[src/rtl/data_cache_sa_if.sv]
// Processor-side request/response and memory-side fill/write-through signals of data_cache_sa.
// The cache is the slave; the processor and the memory system form the master side.
interface data_cache_sa_if #(
  parameter int ADDR_W = 32,
  parameter int DATA_W = 32
);
  // Handshakes: a request transfers on a rising edge where its valid and
  // ready are both high; valid and its payload stay stable until then.
  // cpu_done and mem_rvalid are single-cycle pulses with no back-pressure.
  logic              cpu_req_valid;
  logic              cpu_we;
  logic [ADDR_W-1:0] cpu_addr;
  logic [DATA_W-1:0] cpu_wdata;
  logic              cpu_ready;
  logic              cpu_done;
  logic [DATA_W-1:0] cpu_rdata;
  logic              mem_req_valid;
  logic              mem_req_ready;
  logic              mem_we;
  logic [ADDR_W-1:0] mem_addr;
  logic [DATA_W-1:0] mem_wdata;
  logic              mem_rvalid;
  logic [DATA_W-1:0] mem_rdata;

  modport slave (
    input  cpu_req_valid, cpu_we, cpu_addr, cpu_wdata,
    output cpu_ready, cpu_done, cpu_rdata,
    output mem_req_valid, mem_we, mem_addr, mem_wdata,
    input  mem_req_ready, mem_rvalid, mem_rdata
  );

  modport master (
    output cpu_req_valid, cpu_we, cpu_addr, cpu_wdata,
    input  cpu_ready, cpu_done, cpu_rdata,
    input  mem_req_valid, mem_we, mem_addr, mem_wdata,
    output mem_req_ready, mem_rvalid, mem_rdata
  );
endinterface

[src/rtl/data_cache_sa.sv]
// Set-associative, write-through, one-word-per-line data cache with round-robin
// replacement, single-cycle flush and saturating load hit/miss counters.
module data_cache_sa #(
  parameter int ADDR_W = 32,
  parameter int DATA_W = 32,
  parameter int SETS   = 8,
  parameter int WAYS   = 2,
  parameter int CNT_W  = 16
) (
  input  logic             clk,
  input  logic             rst_n,
  input  logic             flush,
  data_cache_sa_if.slave   bus,
  output logic [CNT_W-1:0] hit_count,
  output logic [CNT_W-1:0] miss_count,
  output logic [2:0]       dbgState
);
  localparam int IDX_W = $clog2(SETS);
  localparam int WAY_W = (WAYS > 1) ? $clog2(WAYS) : 1;
  localparam int TAG_W = ADDR_W - 2 - IDX_W;

  typedef enum logic [2:0] {IDLE, COMPARE, FILL_REQ, FILL_WAIT, WR_REQ} state_t;

  state_t state, nextState;

  logic              reqWe;
  logic [ADDR_W-3:0] reqWord;
  logic [DATA_W-1:0] reqWdata;
  logic [DATA_W-1:0] rdataReg;
  logic [IDX_W-1:0]  idx;
  logic [TAG_W-1:0]  tag;

  logic [SETS-1:0]   validBits [WAYS];
  logic [TAG_W-1:0]  tagMem    [WAYS][SETS];
  logic [DATA_W-1:0] dataMem   [WAYS][SETS];
  logic [WAY_W-1:0]  victimPtr [SETS];

  logic              hit;
  logic [WAY_W-1:0]  hitWay;
  logic [DATA_W-1:0] hitData;
  logic              allValid;
  logic [WAY_W-1:0]  victim;
  logic              cpuDone;
  logic [DATA_W-1:0] cpuRdata;
  logic              memReqValid;
  logic              fillDone;
  logic              unusedAddrBits;

  assign idx = reqWord[IDX_W-1:0];
  assign tag = reqWord[ADDR_W-3 -: TAG_W];
  assign unusedAddrBits = ^bus.cpu_addr[1:0];
  assign fillDone = (state == FILL_WAIT) && bus.mem_rvalid;

  always_comb begin
    hit     = 1'b0;
    hitWay  = '0;
    hitData = '0;
    for (int w = 0; w < WAYS; w++) begin
      if (validBits[w][idx] && (tagMem[w][idx] == tag)) begin
        hit     = 1'b1;
        hitWay  = WAY_W'(w);
        hitData = dataMem[w][idx];
      end
    end
  end

  // Scanning downward leaves the lowest-index invalid way selected.
  always_comb begin
    allValid = 1'b1;
    victim   = victimPtr[idx];
    for (int w = WAYS - 1; w >= 0; w--) begin
      if (!validBits[w][idx]) begin
        allValid = 1'b0;
        victim   = WAY_W'(w);
      end
    end
  end

  always_comb begin
    nextState   = state;
    cpuDone     = 1'b0;
    cpuRdata    = rdataReg;
    memReqValid = 1'b0;
    case (state)
      IDLE: begin
        if (!flush && bus.cpu_req_valid) nextState = COMPARE;
      end
      COMPARE: begin
        if (reqWe) begin
          nextState = WR_REQ;
        end else if (hit) begin
          cpuDone   = 1'b1;
          cpuRdata  = hitData;
          nextState = IDLE;
        end else begin
          nextState = FILL_REQ;
        end
      end
      FILL_REQ: begin
        memReqValid = 1'b1;
        if (bus.mem_req_ready) nextState = FILL_WAIT;
      end
      FILL_WAIT: begin
        if (bus.mem_rvalid) begin
          cpuDone   = 1'b1;
          cpuRdata  = bus.mem_rdata;
          nextState = IDLE;
        end
      end
      WR_REQ: begin
        memReqValid = 1'b1;
        if (bus.mem_req_ready) begin
          cpuDone   = 1'b1;
          nextState = IDLE;
        end
      end
      default: nextState = IDLE;
    endcase
  end

  assign bus.cpu_ready     = (state == IDLE) && !flush;
  assign bus.cpu_done      = cpuDone;
  assign bus.cpu_rdata     = cpuRdata;
  assign bus.mem_req_valid = memReqValid;
  assign bus.mem_we        = (state == WR_REQ);
  assign bus.mem_addr      = {reqWord, 2'b00};
  assign bus.mem_wdata     = reqWdata;
  assign dbgState          = state;

  always_ff @(posedge clk or negedge rst_n) begin
    if (!rst_n) begin
      state      <= IDLE;
      reqWe      <= 1'b0;
      reqWord    <= '0;
      reqWdata   <= '0;
      rdataReg   <= '0;
      hit_count  <= '0;
      miss_count <= '0;
      for (int w = 0; w < WAYS; w++) validBits[w] <= '0;
      for (int s = 0; s < SETS; s++) victimPtr[s] <= '0;
    end else begin
      state    <= nextState;
      rdataReg <= cpuRdata;
      if (state == IDLE && !flush && bus.cpu_req_valid) begin
        reqWe    <= bus.cpu_we;
        reqWord  <= bus.cpu_addr[ADDR_W-1:2];
        reqWdata <= bus.cpu_wdata;
      end
      if (state == COMPARE && !reqWe) begin
        if (hit) begin
          if (hit_count != '1) hit_count <= hit_count + 1'b1;
        end else if (miss_count != '1) begin
          miss_count <= miss_count + 1'b1;
        end
      end
      if (state == IDLE && flush) begin
        for (int w = 0; w < WAYS; w++) validBits[w] <= '0;
        for (int s = 0; s < SETS; s++) victimPtr[s] <= '0;
      end else if (fillDone) begin
        validBits[victim][idx] <= 1'b1;
        // The pointer only moves when a live line was evicted.
        if (allValid && WAYS > 1) victimPtr[idx] <= victimPtr[idx] + 1'b1;
      end
    end
  end

  always_ff @(posedge clk) begin
    if (state == COMPARE && reqWe && hit) dataMem[hitWay][idx] <= reqWdata;
    if (fillDone) begin
      tagMem[victim][idx]  <= tag;
      dataMem[victim][idx] <= bus.mem_rdata;
    end
  end
endmodule
[src/flat_wrapper.sv]
// flat-port wrapper written by rule: the top's interface ports become plain ports
module data_cache_sa_flat 
#(
  parameter int ADDR_W = 32,
  parameter int DATA_W = 32,
  parameter int SETS   = 8,
  parameter int WAYS   = 2,
  parameter int CNT_W  = 16
)
  (clk, rst_n, flush, hit_count, miss_count, dbgState, bus_cpu_req_valid, bus_cpu_we, bus_cpu_addr, bus_cpu_wdata, bus_cpu_ready, bus_cpu_done, bus_cpu_rdata, bus_mem_req_valid, bus_mem_we, bus_mem_addr, bus_mem_wdata, bus_mem_req_ready, bus_mem_rvalid, bus_mem_rdata);
  data_cache_sa_if #(.ADDR_W(ADDR_W), .DATA_W(DATA_W)) bus_i ();
  input  logic clk;
  input  logic rst_n;
  input  logic flush;
  output logic [CNT_W-1:0] hit_count;
  output logic [CNT_W-1:0] miss_count;
  output logic [2:0] dbgState;
  input wire logic [$bits(bus_i.cpu_req_valid)-1:0] bus_cpu_req_valid;
  input wire logic [$bits(bus_i.cpu_we)-1:0] bus_cpu_we;
  input wire logic [$bits(bus_i.cpu_addr)-1:0] bus_cpu_addr;
  input wire logic [$bits(bus_i.cpu_wdata)-1:0] bus_cpu_wdata;
  output wire logic [$bits(bus_i.cpu_ready)-1:0] bus_cpu_ready;
  output wire logic [$bits(bus_i.cpu_done)-1:0] bus_cpu_done;
  output wire logic [$bits(bus_i.cpu_rdata)-1:0] bus_cpu_rdata;
  output wire logic [$bits(bus_i.mem_req_valid)-1:0] bus_mem_req_valid;
  output wire logic [$bits(bus_i.mem_we)-1:0] bus_mem_we;
  output wire logic [$bits(bus_i.mem_addr)-1:0] bus_mem_addr;
  output wire logic [$bits(bus_i.mem_wdata)-1:0] bus_mem_wdata;
  input wire logic [$bits(bus_i.mem_req_ready)-1:0] bus_mem_req_ready;
  input wire logic [$bits(bus_i.mem_rvalid)-1:0] bus_mem_rvalid;
  input wire logic [$bits(bus_i.mem_rdata)-1:0] bus_mem_rdata;
  assign bus_i.cpu_req_valid = bus_cpu_req_valid;
  assign bus_i.cpu_we = bus_cpu_we;
  assign bus_i.cpu_addr = bus_cpu_addr;
  assign bus_i.cpu_wdata = bus_cpu_wdata;
  assign bus_cpu_ready = bus_i.cpu_ready;
  assign bus_cpu_done = bus_i.cpu_done;
  assign bus_cpu_rdata = bus_i.cpu_rdata;
  assign bus_mem_req_valid = bus_i.mem_req_valid;
  assign bus_mem_we = bus_i.mem_we;
  assign bus_mem_addr = bus_i.mem_addr;
  assign bus_mem_wdata = bus_i.mem_wdata;
  assign bus_i.mem_req_ready = bus_mem_req_ready;
  assign bus_i.mem_rvalid = bus_mem_rvalid;
  assign bus_i.mem_rdata = bus_mem_rdata;
  data_cache_sa #(.ADDR_W(ADDR_W), .DATA_W(DATA_W), .SETS(SETS), .WAYS(WAYS), .CNT_W(CNT_W)) u_core (.clk(clk), .rst_n(rst_n), .flush(flush), .bus(bus_i), .hit_count(hit_count), .miss_count(miss_count), .dbgState(dbgState));
endmodule
[config.mk]
export PLATFORM = asap7
export DESIGN_NAME = data_cache_sa_flat
export DESIGN_NICKNAME = d
export VERILOG_FILES = /design/src/rtl/data_cache_sa_if.sv /design/src/rtl/data_cache_sa.sv /design/src/flat_wrapper.sv
export SDC_FILE = /design/constraint.sdc
export NUM_CORES = 1
export LEC_CHECK = 0
export BUFFER_PORTS_ARGS = -buffer_cell BUFx4_ASAP7_75t_R
export CAP_MARGIN = 20
export CORE_UTILIZATION = 50
export CORNER = WC
export DETAILED_ROUTE_END_ITERATION = 10
export GPL_TIMING_DRIVEN = 0
export PLACE_DENSITY = 0.72
export SYNTH_ARGS = -nofsm -noshare
export SYNTH_HDL_FRONTEND = slang
export SYNTH_SLANG_ARGS = --single-unit
export TNS_END_PERCENT = 30
[constraint.sdc]
# times in ps, capacitances in fF
create_clock -name clk -period 740 [get_ports clk]
set_clock_uncertainty 10 [all_clocks]
set_input_delay 74 -clock clk [delete_from_list [all_inputs] [get_ports clk]]
set_output_delay 74 -clock clk [all_outputs]
set_load 1 [all_outputs]
=== After elaboration in Yosys (flattened, before gate mapping) ===
Memory sizes are Yosys's and may differ from the RTL's.
Index checks and enable logic that the tools add are counted.

* $add $sub $neg: 3
* Magnitude comparators: 6
* Equality and inequality tests: 12
* Muxes and demuxes: 69
* Bitwise operators: 4
* Reductions and logical operators: 24

{| class="wikitable"
|+ Operator list
! operator !! count
|-
| 256-bit two-way mux || 4
|-
| 32-bit two-way mux || 10
|-
| 256-bit OR reduction || 1
|-
| 216-bit two-way mux || 1
|-
| 32-bit binary-select mux with 3-bit select || 2
|-
| 27-bit binary-select mux with 3-bit select || 2
|-
| 27-bit two-way mux || 5
|-
| 32-bit demux with 3-bit select || 1
|-
| 27-bit demux with 3-bit select || 1
|-
| 32-bit one-hot mux with 2 select lines || 1
|-
| 27-bit equality test || 2
|-
| 16-bit by 1-bit adder with 16-bit output (second input constant) || 2
|-
| 16-bit two-way mux || 2
|-
| 8-bit two-way mux || 4
|-
| 16-bit inequality test (second input constant) || 2
|-
| 1-bit two-way mux || 21
|-
| 16-bit bitwise OR || 1
|-
| 3-bit two-way mux || 5
|-
| 3-bit one-hot mux with 5 select lines || 1
|-
| 1-bit logical AND || 13
|-
| 1-bit binary-select mux with 3-bit select || 3
|-
| 8-bit bitwise mux || 1
|-
| 8-bit demux with 1-bit select || 1
|-
| 1-bit demux with 3-bit select || 2
|-
| 24 further kinds || 30
|}

* Register bits after elaboration: 154
* Memory bits (writable): 944
* Memories: 2

{| class="wikitable"
|+ Memory list
! memory !! words !! width !! read ports !! clocked after memory_dff !! write ports !! RTL line !! source
|-
| u_core.dataMem || 2 || 256 || 2 || 0 || 1 || data_cache_sa.sv:35 || <nowiki>logic [DATA_W-1:0] dataMem [WAYS][SETS];</nowiki>
|-
| u_core.tagMem || 2 || 216 || 2 || 0 || 1 || data_cache_sa.sv:34 || <nowiki>logic [TAG_W-1:0] tagMem [WAYS][SETS];</nowiki>
|}

=== Logic depth before layout (Yosys ltp) ===
Gate-level depths: netlist (run 1).

* Depth after elaboration: 14
* Gate-level depth with buffers: 19
* Depth with buffers taken out: 11

=== Worst setup path after synthesis (run 1) ===
Ideal clock, no wire load.

* Kind: register to output
* Start: register u_core.reqWord[0]
* End: output bus_cpu_rdata[10]
* Arrival time: 742.9 ps
* Required time: 656.0 ps
* Setup slack: -86.9 ps
* Cell stages (with the launch flop): 16
* Cell sequence: DFFASRHQNx1 > BUFx6f > BUFx12f > BUFx3 > OA211x2 > OR3x1 > AO33x2 > AOI221x1 > AND5x1 > AND4x1 > BUFx3 > AO21x2 > NAND2x2 > BUFx2 > AO21x1 > AO222x2

* Word-level cells in the longest chain between the ends: 11
* Elaborated cells between the ends (all ways): 28

{| class="wikitable"
|+ Ends and longest elaborated chain
! what !! RTL line !! source
|-
| start, declared || data_cache_sa.sv:27 || <nowiki>logic [ADDR_W-3:0] reqWord;</nowiki>
|-
| start signal, assigned || data_cache_sa.sv:146 || <nowiki>reqWord <= bus.cpu_addr[ADDR_W-1:2];</nowiki>
|-
| 3-bit inverter with 4-bit output (not written as such) || data_cache_sa.sv:59, data_cache_sa.sv:62 ||
|-
| 27-bit binary-select mux with 3-bit select || data_cache_sa.sv:59 || <nowiki>if (validBits[w][idx] && (tagMem[w][idx] == tag)) begin</nowiki>
|-
| 27-bit two-way mux (not written as such) (2 in series) || data_cache_sa.sv:59 ||
|-
| 27-bit equality test || data_cache_sa.sv:59 ||
|-
| 1-bit logical AND || data_cache_sa.sv:59 ||
|-
| 32-bit two-way mux or 1-bit two-way mux (tied branches) (2 in series) || data_cache_sa.sv:59 ||
|-
| 32-bit two-way mux * || data_cache_sa.sv:91 || <nowiki>end else if (hit) begin</nowiki>
|-
| 32-bit two-way mux * || data_cache_sa.sv:89 || <nowiki>if (reqWe) begin</nowiki>
|-
| 32-bit one-hot mux with 2 select lines * || data_cache_sa.sv:84 || <nowiki>case (state)</nowiki>
|-
| end, declared || flat_wrapper.sv:24 || <nowiki>output wire logic [$bits(bus_i.cpu_rdata)-1:0] bus_cpu_rdata;</nowiki>
|}

Mark *: on every way between the ends. The rest lies on a longest branch, timed or not. The select of a mux whose other input is x is not followed.

=== Worst setup path after layout (run 1) ===
* Start: register u_core.reqWord[2]
* End: output bus_cpu_rdata[19]

Same word-level chain as after synthesis.

==> results of run 1 <==
[timing repair]
| item | 4_1_cts | 5_1_grt |
|---|---|---|
| gates cloned | 13 | 20 |
| endpoints found under the setup margin | 1059 | 1059 |
| setup buffers | 77 | 59 |
| hold endpoints to repair | 268 | 2 |
| pin swaps | 72 | 54 |
| hold buffers | 193 | 2 |
[stage by stage]
step / std cells / hold WS [ps] / utilization [%] / total power [mW] / worst slack, ps
CTS: 6347 / 1.35 / 57.4 / 7.02 / -386
global placement: 5952 / 74.7 / 53.3 / 5.79 / -303
global route: 6424 / 1.32 / 58.1 / 7.25 / -407
finish: 6424 / 6.97 / 58.1 / 7.13 / -403
detailed placement: 5954 / 76.1 / 53.3 / 5.81 / -309
floorplan: 5366 / 35.8 / - / 5.10 / -57.0
[layout make-up]
class	instances	area [um2]
plain buffers	465	53.0
clock buffers	90	25.4
clock inverters	21	2.22
fillers	7167	611
inverters	269	12.1
multi-input cells	3385	347
flip-flops and latches	1098	334
well taps	353	10.3
tie cells	156	6.82
repair buffers	587	55.9
[registers in the layout, summed over array words and instances (netlist names)]
name and count:
u_core.miss_count 16, u_core.bus.mem_wdata 32, u_core.reqWord 30, u_core.dataMem 512, u_core.tagMem 432, u_core.validBits 16
u_core.reqWe 1, u_core.dbgState 3, u_core.victimPtr 8, u_core.rdataReg 32, u_core.hit_count 16
[cells by family after synthesis]
group / count (synthesis) / share of synthesized area, %
simple gates: 1565 / 19.3
flops: 1098 / 45.5
xor+xnor: 50 / 1.10
other cells: 2 / 0.0119
compound gates: 1762 / 26.6
buf+inv: 735 / 7.53
[path summary, 6_finish.rpt]
check / end / slack [ps] / cells past startpoint
hold reg to reg: u_core.validBits[1] / 76 / 1
max in group asynchronous: u_core.rdataReg[13] / 596 / 6
setup reg to reg: u_core.hit_count[3] / -225 / 18
min in group clk: u_core.rdataReg[15] / 10 / 4
hold / removal: u_core.validBits[0] / 7 / 5
setup / recovery: bus_cpu_rdata[19] / -403 / 16
[Yosys cell counts, types with 37 or more instances]
cell type    instances  share of area, %
DFFASRHQNx1        154               8.0
OR5x1               39              0.62
AO21x1             235               2.8
BUFx2              332               3.3
BUFx12f             37               1.3
OR4x1               38              0.53
AND2x2             128               1.5
OR3x1               79              0.94
OA21x2             973                14
OAI22x1            156               3.1
XNOR2x2             45              0.98
NAND2x1           1156                14
INVx1              265               1.6
DFFHQNx1           944                37
OAI21x1             45              0.72
BUFx3               74              0.88
OA211x2            140               2.2
OA22x2              89               1.8
[power breakdown]
part           total [mW]  switching (mW)  leakage [nW]  internal, mW
registers            2.76           0.408          3290          2.35
clock network        1.10           0.513           583         0.587
logic                3.27            1.58          7280          1.68
[worst max-delay path: stages, from the launching register on]
cell and delay, ps:
DFFASRHQNx1 102, BUFx6f 45, INVx6 25, AND2x4 46, BUFx4f 43, AO33x2 56, OA33x2 44, AND4x1 56
AND4x1 53, AND4x1 53, BUFx6f 36, AO21x2 56, NAND2x2 41, BUFx6f 49, AO21x2 49, AO222x2 70
BUFx6f 31
[routing by layer]
| layer | global-route usage, % | up-vias |
|---|---|---|
| M1 | - | 19206 |
| M5 | 3.94 | 24 |
| M6 | 0.151 | 0 |
| M7 | 0 | - |
| M3 | 36.5 | 5395 |
| M2 | 39.6 | 32503 |
| M4 | 5.68 | 607 |
==> flow_summary.toml, run 1 <==
[outcome]
status = "finished, violations left"
violations = "setup timing"

[synth]
ys.flop_type = "DFFHQNx1"
synth_seq_cells = 1098
yosys_warnings = 1
avgSynthCellArea_um2 = 0.141
syn_inst = 5212
synthesis.area_um2 = 734
synth.distinct_cells = 52
ys_seq_area_share_pct = 45.5
async_reset_ff_share_pct = 14.0

[timing]
slew_violations = 0
period_minus_slack_ps = 1143
post-route-period-util_pct = 154
grt_setup_unrepaired = "true"
tightest_slew_ps = 196
finalHoldViolations = 0
max_slew_margin_pct = 38.7
tns_ps = -164530
setup_viol = 1059
fmax_mhz = 875
setup_slack_ps = -403

[global_route]
grt_max_degree = 61
grtUsageTotal_pct = 17.6
grt_pass1_wl_mm = 33.5
grt_pass1_vias = 47508
overflow = 0

[clocking]
cts_buffer_depth = 3
cts-root-buf = "BUFx8"
tritoncts = "done"
numCtsBuffers = 60
clock_latency_ps = 172
clock_sinks = 1098
cts.clk_slew.worst_paths_ps = 26
htreeDepth = 2

[cells_and_area]
final_area_um2 = 846
fin_nets = 6125
final_cell_mix = "1155 x NAND2x1, 973 x OA21x2, 944 x DFFHQNx1, 554 x BUFx2, 264 x INVx1"
areaGrowthSynthToFinish_pct = 15.3
final_common_cell = "NAND2x1"
drive_gt1_share_pct = 43.9
diodes = 0

[pwr]
irDropWorstVdd_mv = 5.41
leakagePower_nw = 11200
power_density_nw_per_um2 = 8420

[floorplan]
num_io_pins = 238
initial_core_util_pct = 50.4
core_area_um2 = 1460
die_y_um = 40.3
die_x_um = 40.3
core.rowCount = 141
die_area_um2 = 1630

[place]
place.gp.congestion = 0.633
numPortBuffers = 233
post-dp-hpwl_mm = 16.8
post_dp_cell_area_um2 = 777

[setup_path]
crit_path_max_fanout = 6
startpoint = "u_core.reqWord[2]"
crit_required_ps = 656
critPathKind = "register to output pin"
startpoint_type = "register"
arrival_ps = 1059
rr_startpoint = "u_core.reqWord[2]"
worst_setup_path_end_kind = "output pin"

[route]
vias_per_cell = 8.99
wl_m2_mm = 8.10
routed_wl_mm = 25.0
first_iter_violations = 1362
drtPass1Iterations = 5
wire_per_inst_um = 3.88
highest_layer = "M6"
num_vias = 57735
drc_errors = 0
m4_length_mm = 3.73
route.antenna.remaining_nets = 0
wl_m3_mm = 12.2

[hold_path]
hold_class = "input pin to async pin"

[job]
cap_violations = 0
Power figures use the tool's default switching activity.
==> inputs of run 2 (changes only) <==
Settings changed: CORE_UTILIZATION 50 to 56, PLACE_DENSITY 0.72 to 0.78.
==> run 2 against run 1 <==
The flow still finishes with violations (setup timing). Cell count is 2.0% lower. Clock-buffer cell count unchanged. First-iteration DRC count decreased by 5.7%. Largest power group unchanged. Highest routed layer unchanged.
==> flow_summary.toml, run 2 (same netlist as run 1, synthesis figures left out) <==
[pwr]
power_density_nw_per_um2 = 8390
irDropWorstVdd_mv = 3.47
leakagePower_nw = 10700

[clocking]
cts.clk_slew.worst_paths_ps = 25
numCtsBuffers = 60
htreeDepth = 2
cts-root-buf = "BUFx8"
clock_latency_ps = 168
clock_sinks = 1098
tritoncts = "done"
cts_buffer_depth = 3

[cells_and_area]
final_util_pct = 63.8
drive_gt1_share_pct = 42.8
fillerInstances = 6477
diodes = 0
areaGrowthSynthToFinish_pct = 12.7
fin_nets = 6015
final_area_um2 = 827
final_common_cell = "NAND2x1"
largest_reg_flops = 512
final_cells = 6295
final_cell_mix = "1155 x NAND2x1, 973 x OA21x2, 944 x DFFHQNx1, 530 x BUFx2, 266 x INVx1"
reg.largest.list = "u_core.dataMem x512, u_core.tagMem x432"
top_register = "u_core.dataMem"

[floorplan]
die_y_um = 38.2
num_io_pins = 238
core_area_um2 = 1300
die_x_um = 38.2
initial_core_util_pct = 56.6
core.rowCount = 133
die_area_um2 = 1460

[route]
num_vias = 55773
drc_errors = 0
routed_wl_mm = 23.4
first_iter_violations = 1285
drtPass1Iterations = 4
vias_per_cell = 8.86
route.antenna.remaining_nets = 0
wire_per_inst_um = 3.71

[setup_path]
crit_top_cell = "BUFx6f"
r2r_cells = 17
critical-path-max-stage-delay_ps = 93
path_buf_inv = 6
arrival_ps = 1057
reg2reg_to = "u_core.miss_count[3]"
critPathKind = "register to output pin"
path_cells = "BUFx6f -> BUFx4f -> BUFx6f -> BUFx3 -> OA211x2 -> OR4x1 -> XNOR2x2 -> AND4x1 -> AND3x1 -> AO21x2 -> NAND2x2 -> BUFx6f -> AO21x2 -> AO222x2 -> BUFx4f"
crit_path_max_fanout = 10
crit_family = "buffers and inverters"
worst_setup_path_end_kind = "output pin"
crit_required_ps = 656
r2r_slack_ps = -216
cpMaxStageDelayCell = "DFFASRHQNx1"
rr_startpoint = "u_core.reqWord[0]"
startpoint_type = "register"

[place]
post_dp_cell_area_um2 = 777
place.gp.congestion = 0.643
placedCellCount = 5934
post-dp-hpwl_mm = 16.1
numPortBuffers = 233

[timing]
finalHoldViolations = 0
post-route-period-util_pct = 154
setup_slack_ps = -401
setup_viol = 1059
period_minus_slack_ps = 1141
fmax_mhz = 876
slew_violations = 0
tightest_slew_ps = 202
grt_setup_unrepaired = "true"
max_slew_margin_pct = 37.0

[hold_path]
hold_class = "input pin to async pin"

[global_route]
grt_pass1_wl_mm = 32.1
grt_max_degree = 60
grt_pass1_vias = 47491
grtUsageTotal_pct = 18.4
overflow = 0

[outcome]
violations = "setup timing"
status = "finished, violations left"

[job]
cap_violations = 0
-- run 2: changes by cell type in the layout (fill, tap and decap cells not counted), moves of 5 or more --
cell,delta
INVx3,+6
BUFx4,+18
BUFx10,-9
INVx5,-5
BUFx3,-11
BUFx2,-24
BUFx24,-5
BUFx12f,-14
BUFx4f,-13
BUFx6f,-46
-- run 2: routing by layer --
metal  GRT usage [%]  wire length [um]  vias to the layer above
M1                 -                 -                    18984
M2              40.1              7230                    30886
M3              38.1             11400                     5230
M4              6.92              3770                      659
M5              4.59               920                       14
M6                 0                18                        0
M7                 0                 0                        -
-- run 2: worst max-delay path by stage --
stage	from	to	slack, ps	depth (start not counted)
floorplan	u_core.reqWord[0]	bus_cpu_rdata[10]	-57	15
global placement	u_core.reqWord[2]	bus_cpu_rdata[16]	-292	17
detailed placement	u_core.reqWord[2]	bus_cpu_rdata[16]	-291	17
CTS	u_core.reqWord[0]	bus_cpu_rdata[19]	-386	16
global route	u_core.reqWord[0]	bus_cpu_rdata[25]	-411	17
finish	u_core.reqWord[0]	bus_cpu_rdata[25]	-401	15
-- run 2: per-stage QoR --
stage / power, mW / hold slack, ps / setup WS, ps / setup TNS, ps
finish: 6.94 / 6.57 / -401 / -155407
global route: 7.06 / 1.21 / -411 / -160956
CTS: 6.82 / 1.03 / -386 / -131726
detailed placement: 5.78 / 75.0 / -291 / -154976
global placement: 5.76 / 74.0 / -292 / -152963
floorplan: 5.10 / 35.8 / -57.0 / -17118
-- run 2: power breakdown --
part,leakage (nW),internal (mW),switching [mW],total (mW)
logic,6860,1.63,1.53,3.17
clock network,505,0.509,0.497,1.01
registers,3290,2.35,0.411,2.76
-- run 2: final cells by class --
| type | instances | area (um2) | area share, % |
|---|---|---|---|
| Sequential cell | 1098 | 334 | 40.3 |
| Buffer | 465 | 50.3 | 6.08 |
| Tap cell | 333 | 9.71 | 1.17 |
| Multi-Input combinational cell | 3380 | 346 | 41.8 |
| Timing Repair Buffer | 482 | 44.5 | 5.38 |
| Clock buffer | 90 | 22.5 | 2.72 |
| Clock inverter | 22 | 1.81 | 0.219 |
| Inverter | 269 | 12.0 | 1.46 |
| Tie cell | 156 | 6.82 | 0.825 |
-- run 2: timing repair --
item,4_1_cts,5_1_grt
pin swaps,34,9
setup buffers,36,4
gates cloned,8,5
hold buffers,197,0
endpoints found under the setup margin,1059,1059
endpoints found under the hold margin,274,0
-- run 2: worst register-to-register path: stages (launching register included) --
cell,delay (ps)
DFFASRHQNx1,93
BUFx6f,47
BUFx4f,51
BUFx6f,50
BUFx3,53
OA211x2,60
OR4x1,75
XNOR2x2,49
AND4x1,33
AND3x1,31
AO21x2,55
BUFx6f,42
BUFx6f,33
BUFx3,32
OR4x1,68
BUFx6f,40
OR4x1,68
XNOR2x1,21
